$ cat config.mk
export PLATFORM = ihp-sg13g2
export DESIGN_NAME = adder_4bit
export DESIGN_NICKNAME = d
export VERILOG_FILES = /design/src/rtl/adder_4bit.sv
export SDC_FILE = /design/constraint.sdc
export NUM_CORES = 1
export LEC_CHECK = 0
export BUFFER_PORTS_ARGS = -buffer_cell sg13g2_buf_4
export CORE_AREA = 20 20 83 86
export DETAILED_ROUTE_END_ITERATION = 10
export DIE_AREA = 0 0 103 106
export HOLD_SLACK_MARGIN = 0.08
export PLACE_DENSITY = 0.3
export SETUP_SLACK_MARGIN = 0.1
export SLEW_MARGIN = 20
export SYNTH_ARGS = -nofsm -noshare
export SYNTH_HDL_FRONTEND = slang
export SYNTH_SLANG_ARGS = --single-unit
$ cat constraint.sdc
create_clock -name clk -period 2.1 [get_ports clk]
set_clock_uncertainty 0.2 [all_clocks]
set_input_delay 0.42 -clock clk [delete_from_list [all_inputs] [get_ports clk]]
set_output_delay 0.42 -clock clk [all_outputs]
set_load 0.005 [all_outputs]
$ cat src/rtl/adder_4bit.sv
// rtl/adder_4bit.sv - 4-bit ripple-carry adder with registered sum/carry; optional V via ADDER_4BIT_OVF_EN

// Half adder: sum and carry of two bits.
module adder_4bit_half_adder (
    input  logic a,
    input  logic b,
    output logic sum,
    output logic carry
);

    assign sum   = a ^ b;
    assign carry = a & b;

endmodule

// Full adder cell built from two half adders plus an OR on the two partial carries.
module adder_4bit_full_adder (
    input  logic a,
    input  logic b,
    input  logic cin,
    output logic sum,
    output logic cout
);

    logic p;
    logic g;
    logic t;

    adder_4bit_half_adder u_ha_ab (
        .a     (a),
        .b     (b),
        .sum   (p),
        .carry (g)
    );

    adder_4bit_half_adder u_ha_pc (
        .a     (p),
        .b     (cin),
        .sum   (sum),
        .carry (t)
    );

    assign cout = g | t;

endmodule

// Top: ripple chain of four full adders feeding one output register stage.
module adder_4bit #(
    parameter int WIDTH = 4
) (
    input  logic             clk,
    input  logic             rst,
    input  logic [WIDTH-1:0] A,
    input  logic [WIDTH-1:0] B,
    input  logic             C_in,
    output logic [WIDTH-1:0] S,
    output logic             C_out
`ifdef ADDER_4BIT_OVF_EN
    ,
    output logic             V
`endif
);

    // c[i] is the carry into bit i; c[WIDTH] is the carry out of the top bit.
    logic [WIDTH:0]   c;
    logic [WIDTH-1:0] s;

    assign c[0] = C_in;

    for (genvar i = 0; i < WIDTH; i++) begin : g_cell
        adder_4bit_full_adder u_fa (
            .a    (A[i]),
            .b    (B[i]),
            .cin  (c[i]),
            .sum  (s[i]),
            .cout (c[i+1])
        );
    end

    // Register sum and carry-out; reset wins over whatever the operands are.
    always_ff @(posedge clk) begin
        if (rst) begin
            S     <= '0;
            C_out <= 1'b0;
        end else begin
            S     <= s;
            C_out <= c[WIDTH];
        end
    end

`ifdef ADDER_4BIT_OVF_EN
    // Two's-complement overflow: carry into the sign bit differs from carry out of it.
    always_ff @(posedge clk) begin
        if (rst) begin
            V <= 1'b0;
        end else begin
            V <= c[WIDTH] ^ c[WIDTH-1];
        end
    end
`endif

endmodule

==> impl_metrics.ini, run 1 <==
[die]
pin_count = 16
fp.coreArea_um2 = 3770
core.rowCount = 16
initial_core_util_pct = 15.4
floorplan.die_area_um2 = 10900
dieHeight_um = 106
fp.dieW_um = 103
tapcell.inserted = 0

[detailed_routing]
drc = 0
final_wirelength_mm = 1.13
routedWlPerCell_um = 19.2
via_count = 263
drt_iter0_markers = 7
number_of_nets_with_antenna_violations_after_detailed_routing = 0
avgViaCountPerCell = 4.46
iteration_count_of_the_initial_detailed_routing_pass = 2

[clock_network]
clock_path_buffers = 2
tritoncts = done
ctsResizeCount = 0
post-cts-setup-buffers = 0
clk_pin_slew_ns = 0.04
clock_sinks = 5
cts_buffers = 3
cts.root.buffer_cell = buf_2
cts_hold_repair.buffers = 0
htree_levels = 1

[power_and_ir_drop]
leakage_nw = 185
power_per_cell_area_nw_per_um2 = 285
comb_power_share_pct = 20.2
p_sw_share_pct = 17.9
seq_power_share_pct = 58.0
switchingPower_uw = 43.9
share_clk_of_total_power_pct = 21.7
worst_ir_drop_vdd_mv = 0.656
internal_power_uw = 201

[logic_synthesis]
synth_largest_area_cell = dfrbpq_1
synthSimpleGateAreaFrac_pct = 26.6
synthMuxAreaShare_pct = 3.13
synth_top_cell_area_share_pct = 42.2
synth_cells = 36
synth.avg_cell_area_um2 = 16.1
dominant_combinational_cell_family_by_area_after_synthesis = simple AND/OR/NAND/NOR gates
flop_and_latch_count_out_of_synthesis = 5
synthXorXnorAreaFrac_pct = 12.5
distinct_cells_synth = 20
post_synth_main_area_contributors = dfrbpq_1 42%, nor2_1 7.5%, xnor2_1 7.5%, a21oi_2 5.0%, xor2_1 5.0%
synth_compound_gate_area_share_pct = 14.4
synthesis.yosys.warnings = 1
synth_sequential_area_ratio_pct = 42.2
synth.cell_area_um2 = 581

[global_routing]
overflow = 0
grt_first_pass_wirelength_mm = 1.82
initial_antenna_violation_count = 0
grt_start_max_net_pins = 9
gr-usage-all-layers_pct = 1.68
grt_pass1_vias = 312

[worst_setup_path]
critical_path_arrival_ns = 0.99
criticalPathCategory = input port to flop
crit_required_ns = 1.93
crit_fanout = 5
critPathCaptureType = flop
crit_path_start_kind = input port

[placed_design]
dpl-instance-area_um2 = 827
place.detailed.instances = 55
place_ws_ns = 0.778
io_buffers = 15
gpl.final_weighted_congestion = 0.494

[timing]
timing_max_transition_violations_final = 0
relative_slew_margins_pct = 95.9
final.setup.worst_slack_ns = 0.937
rsz0062_at_grt = no
fin_crit_ns = 1.16
fanout_violations = 0
hold-worst-slack_ns = 0.233
setup_viol = 0
tightestPinTransition_ns = 0.104
totalNegativeSetupSlack_ns = 0
layout_worst_path_cycle_share_pct = 55.4
report.final.hold_viol_count = 0
maxClockFrequency_mhz = 860

[layout]
area_growth_from_synthesis_to_layout_pct = 48.1
most_frequent_standard_cell_in_the_layout_excluding_fill_and_tap_cells = buf_4
commonest_cells_after_routing_fill_and_taps_aside = 15 x buf_4, 6 x nor2_1, 5 x dfrbpq_1, 5 x tiehi
num_antenna_cells = 0
final_cell_count_no_fill = 59
design.final.nets = 71
drive_above_1_share_pct = 35.6
postLayoutCellArea_um2 = 860

[flow_run]
max_cap_violations = 0

[outcome]
run_status = finished clean

[hold_path]
worstHoldPathType = input port to flop
==> final timing paths <==
path	endpoint	cells after the start	startpoint
hold / removal	S[0]	2	rst
setup / recovery	S[3]	5	B[0]
==> sequential cells by signal (all words and copies together), names as in the netlist <==
register,count
S,4
C_out,1
==> final cells by class <==
cell class | instances | area, um^2
fill | 279 | 2910
sequential | 5 | 245
clock buffer | 3 | 27.2
multi-input combinational | 30 | 328
timing repair buffer | 15 | 218
clock inverter | 1 | 5.44
tie | 5 | 36.3
==> Yosys cell counts (all sizes together) <==
cell type / number
a21o: 1
a21oi: 4
a221oi: 1
and2: 1
and3: 1
dfrbpq: 5
mux2: 1
nand2: 1
nand2b: 3
nand3b: 1
nor2: 7
nor2b: 1
nor3: 1
o21ai: 1
or3: 1
tiehi: 1
xnor2: 3
xor2: 2
==> stage by stage <==
step	utilization [%]	power, mW
after floorplan	-	0.164
after CTS	22.8	0.248
final	22.8	0.245
after global routing	22.8	0.256
after detailed placement	21.9	0.194
after global placement	21.9	0.195
==> routing by layer <==
| layer | global-route usage, % | vias to the layer above | wire (um) |
|---|---|---|---|
| Metal1 | - | 167 | - |
| Metal2 | 4.41 | 96 | 630 |
| Metal3 | 2.57 | 0 | 503 |
| Metal4 | 0 | 0 | 0 |
| Metal5 | 0 | - | 0 |
==> logic make-up after synthesis <==
kind of cell,Yosys count
other,1
xor gates and xnor gates,5
DFF,5
and+or+nand+nor,17
muxes,1
AOI/OAI and AO/OA,7
==> power groups by stage <==
stage / combinational, mW / sequential (mW) / clock (mW)
2_1_floorplan: 0.0207 / 0.144 / 0
3_3_place_gp: 0.0512 / 0.143 / 0
5_1_grt: 0.0551 / 0.142 / 0.0583
6_report: 0.0496 / 0.142 / 0.0532
3_5_place_dp: 0.0509 / 0.143 / 0
4_1_cts: 0.0511 / 0.142 / 0.0545
==> worst max-delay path, stage by stage <==
cell and delay, ns:
buf_4 0.08, a21oi_2 0.05, or3_1 0.17, a21oi_1 0.10
mux2_1 0.17
Note: power is estimated with default switching activity, not from simulation.
==> run 2: changes to the inputs <==
Clock period 2.1 ns to 1.2 ns, I/O delays scaled along.
==> impl_metrics.ini, run 2 (synthesized netlist as in run 1, its figures left out) <==
[timing]
report.final.hold_viol_count = 0
relative_slew_margins_pct = 95.5
rsz0062_at_grt = no
setup_viol = 0
maxClockFrequency_mhz = 985
fin_crit_ns = 1.02
totalNegativeSetupSlack_ns = 0
tightestPinTransition_ns = 0.112
timing_max_transition_violations_final = 0
fanout_violations = 0
layout_worst_path_cycle_share_pct = 84.6

[placed_design]
hpwl_mm = 1.01
dpl-instance-area_um2 = 827
place.detailed.instances = 55
gpl.final_weighted_congestion = 0.494
io_buffers = 15

[worst_setup_path]
crit_path_start_kind = input port
path_depth = 3
criticalPathCategory = input port to flop
crit_required_ns = 1.01
crit_fanout = 6
critPathTopFamily = buffers and inverters
critical_path_arrival_ns = 0.83
worstPathCellList = buf_4 > dlygate4sd3_1 > nor3_1
critPathCaptureType = flop
critical-path-max-stage-delay_ns = 0.41
critical_path.n_buffers_inverters = 2
slowest_stage = dlygate4sd3_1

[detailed_routing]
drt_iter0_markers = 5
drc = 0
iteration_count_of_the_initial_detailed_routing_pass = 2
avgViaCountPerCell = 4.50
via_count = 270
number_of_nets_with_antenna_violations_after_detailed_routing = 0
final_wirelength_mm = 1.18
routedWlPerCell_um = 19.6

[global_routing]
grt_start_max_net_pins = 7
grt_first_pass_wirelength_mm = 1.73
grt_pass1_vias = 318
overflow = 0
gr-usage-all-layers_pct = 1.57
initial_antenna_violation_count = 0

[power_and_ir_drop]
finalPower_uw = 429
power_per_cell_area_nw_per_um2 = 490
leakage_nw = 184
worst_ir_drop_vdd_mv = 0.753

[hold_path]
worstHoldPathType = input port to flop
worstHoldPathCells = 3

[clock_network]
clock_path_buffers = 2
tritoncts = done
post-cts-setup-buffers = 0
clock_sinks = 5
cts_buffers = 3
cts.root.buffer_cell = buf_2
clk_pin_slew_ns = 0.04
htree_levels = 1

[layout]
final_cell_count_no_fill = 60
area_growth_from_synthesis_to_layout_pct = 50.9
drive_above_1_share_pct = 35.0
num_antenna_cells = 0
largest_registers_in_the_final_layout = S: 4 flops, C_out: 1 flops
top_register = S
postLayoutCellArea_um2 = 876
nFillCells = 279
largest_register_ffs = 4
most_frequent_standard_cell_in_the_layout_excluding_fill_and_tap_cells = buf_4
commonest_cells_after_routing_fill_and_taps_aside = 15 x buf_4, 6 x nor2_1, 5 x dfrbpq_1, 5 x tiehi
design.final.nets = 72

[die]
fp.dieW_um = 103
initial_core_util_pct = 15.4
tapcell.inserted = 0
pin_count = 16
dieHeight_um = 106
fp.coreArea_um2 = 3770
floorplan.die_area_um2 = 10900
core.rowCount = 16

[outcome]
run_status = finished clean

[flow_run]
max_cap_violations = 0
-- run 2: cell count changes in the layout (fill, tap and decap cells not counted), sizes merged --
cell	before	now
dlygate4sd3	0	1
-- run 2: timing repair --
item                                   CTS  global route
hold buffers                             1             0
endpoints found under the hold margin    3             0
resized for setup                        0             0
-- run 2: power breakdown --
part	switching, mW	total (mW)	internal [mW]
clock network	0.0398	0.0914	0.0514
logic	0.0332	0.0890	0.0558
registers	0.00304	0.249	0.246
total	0.0760	0.429	0.353
-- run 2: per-stage QoR --
stage	hold WS (ns)	util, %	worst slack, ns
3_5_place_dp	0.211	21.9	0.0527
2_1_floorplan	0.0959	-	0.201
4_1_cts	0.101	23.2	0.172
5_1_grt	0.110	23.2	0.168
6_report	0.0951	23.2	0.185
3_3_place_gp	0.211	21.9	0.0503
-- run 2: worst min-delay path, stage by stage --
cell      delay [ns]
buf_4           0.06
nand3b_1        0.04
nand2b_1        0.05
-- run 2: per-layer routing --
metal   routed length (um)  GRT usage (%)  share of wire, %  up-vias
Metal5                   0              0                 0        -
Metal3                 550           2.47                47        0
Metal4                   0              0                 0        0
Metal2                 625           4.05                53      102
Metal1                   -              -                 -      168
-- run 2: path summary, 6_finish.rpt --
path                 to  slack (ns)  from
hold / removal    C_out         0.1  B[3]
setup / recovery   S[2]        0.18   rst
-- run 2: area by class of cell --
class	instances	area, um^2	area share, %
clock buffer	3	27.2	3.11
clock inverter	1	5.44	0.621
multi-input combinational	30	328	37.5
sequential	5	245	28.0
tie	5	36.3	4.14
timing repair buffer	16	234	26.7
==> run 3: changes to the inputs <==
Clock period 1.2 ns to 1 ns, I/O delays scaled along.
==> impl_metrics.ini, run 3 (synthesized netlist as in run 1, its figures left out) <==
[timing]
fin_crit_ns = 0.901
tightestPinTransition_ns = 0.124
layout_worst_path_cycle_share_pct = 90.1
report.final.hold_viol_count = 0
hold-worst-slack_ns = 0.0130
setup_viol = 0
rsz0062_at_grt = yes
relative_slew_margins_pct = 95.1
totalNegativeSetupSlack_ns = 0
maxClockFrequency_mhz = 1110
fanout_violations = 0
timing_max_transition_violations_final = 0

[worst_setup_path]
cp-startpoint = A[1]
slowest_stage = or3_1
worstPathCellList = buf_16 > nor2_2 > or3_1 > a221oi_1 > nand2b_1
crit_path_start_kind = input port
critical_path_arrival_ns = 0.73
crit_end = C_out
crit_fanout = 4
crit_required_ns = 0.83
criticalPathCategory = input port to flop
critical-path-max-stage-delay_ns = 0.19
critPathCaptureType = flop

[die]
core.rowCount = 16
fp.dieW_um = 103
floorplan.die_area_um2 = 10900
tapcell.inserted = 0
dieHeight_um = 106
pin_count = 16
fp.coreArea_um2 = 3770
initial_core_util_pct = 15.4

[clock_network]
cts.root.buffer_cell = buf_2
htree_levels = 1
clock_sinks = 5
tritoncts = done
clock_path_buffers = 2
cts_buffers = 3
clk_pin_slew_ns = 0.04

[power_and_ir_drop]
power_per_cell_area_nw_per_um2 = 526
p_sw_share_pct = 17.7
leakage_nw = 178
switchingPower_uw = 95.9
worst_ir_drop_vdd_mv = 0.763
internal_power_uw = 446
share_clk_of_total_power_pct = 20.5
seq_power_share_pct = 55.1
comb_power_share_pct = 24.4

[detailed_routing]
drc = 0
final_wirelength_mm = 1.26
avgViaCountPerCell = 4.40
number_of_nets_with_antenna_violations_after_detailed_routing = 0
drt_iter0_markers = 9
via_count = 295
iteration_count_of_the_initial_detailed_routing_pass = 4
routedWlPerCell_um = 18.8

[global_routing]
grt_first_pass_wirelength_mm = 1.99
gr-usage-all-layers_pct = 1.87
grt_start_max_net_pins = 9
grt_pass1_vias = 334
overflow = 0
initial_antenna_violation_count = 0

[layout]
area_growth_from_synthesis_to_layout_pct = 77.5
total_area_of_sequential_cells_um2 = 245
largest_registers_in_the_final_layout = S: 4 flops, C_out: 1 flops
most_frequent_standard_cell_in_the_layout_excluding_fill_and_tap_cells = buf_4
largest_register_ffs = 4
commonest_cells_after_routing_fill_and_taps_aside = 11 x buf_4, 7 x buf_1, 5 x dfrbpq_1, 5 x tiehi, 5 x nor2_1
drive_above_1_share_pct = 35.8
design.final.nets = 79
num_antenna_cells = 0
nFillCells = 270
top_register = S
multi_input_gate_area_um2 = 337

[hold_path]
worstHoldPathType = input port to flop

[outcome]
run_status = finished clean

[placed_design]
io_buffers = 15
gpl.final_weighted_congestion = 0.494

[flow_run]
max_cap_violations = 0
[run 3: power by group through the flow]
| stage | Clock, mW | Sequential [mW] | Combinational (mW) |
|---|---|---|---|
| 5_1_grt | 0.125 | 0.299 | 0.146 |
| 3_3_place_gp | 0 | 0.301 | 0.115 |
| 6_report | 0.111 | 0.298 | 0.132 |
| 4_1_cts | 0.115 | 0.299 | 0.124 |
| 2_1_floorplan | 0 | 0.301 | 0.0449 |
| 3_5_place_dp | 0 | 0.301 | 0.115 |
[run 3: worst max-delay path, delay by kind of cell]
kind | cells | cell delay, ns
AOI/OAI and AO/OA | 1 | 0.16
buffers and inverters | 1 | 0.05
and+or+nand+nor | 3 | 0.32
[run 3: final cells by class]
type / instances / area share, %
Clock buffer: 3 / 2.64
Clock inverter: 1 / 0.528
Multi-Input combinational cell: 30 / 32.7
Sequential cell: 5 / 23.8
Tie cell: 5 / 3.52
Timing Repair Buffer: 23 / 36.8
[run 3: routing by layer]
layer | GRT usage [%] | up-vias | wire length, um
Metal5 | 0 | - | 0
Metal4 | 0 | 0 | 0
Metal3 | 3.00 | 0 | 599
Metal1 | - | 183 | -
Metal2 | 4.74 | 112 | 660
[run 3: how the worst min path moves through the flow]
| stage | startpoint | to | slack, ns | cells after the start |
|---|---|---|---|---|
| CTS | rst | S[0] | 0.01 | 2 |
| finish | rst | S[0] | 0.01 | 2 |
| global placement | rst | S[1] | 0.17 | 2 |
| global route | rst | S[0] | 0.02 | 2 |
| floorplan | rst | S[0] | 0.06 | 1 |
| detailed placement | rst | S[0] | 0.17 | 2 |
[run 3: stage by stage]
| stage | utilization [%] | cell area, um^2 | power [mW] | worst slack [ns] | std cells |
|---|---|---|---|---|---|
| floorplan | - | 615 | 0.346 | 0.0551 | 40 |
| global placement | 23.5 | 885 | 0.417 | -0.0887 | 62 |
| detailed placement | 23.5 | 885 | 0.417 | -0.0880 | 62 |
| CTS | 25.4 | 958 | 0.537 | 0.0865 | 66 |
| global route | 27.3 | 1030 | 0.570 | 0.0602 | 67 |
| finish | 27.3 | 1030 | 0.542 | 0.0993 | 67 |
[run 3: what timing repair did]
| action | 4_1_cts | 5_1_grt |
|---|---|---|
| pin swaps | 2 | 2 |
| endpoints found under the setup margin | 3 | 4 |
| setup buffers | 0 | 1 |
| gates resized for setup | 5 | 3 |
| endpoints found under the hold margin | 4 | 4 |
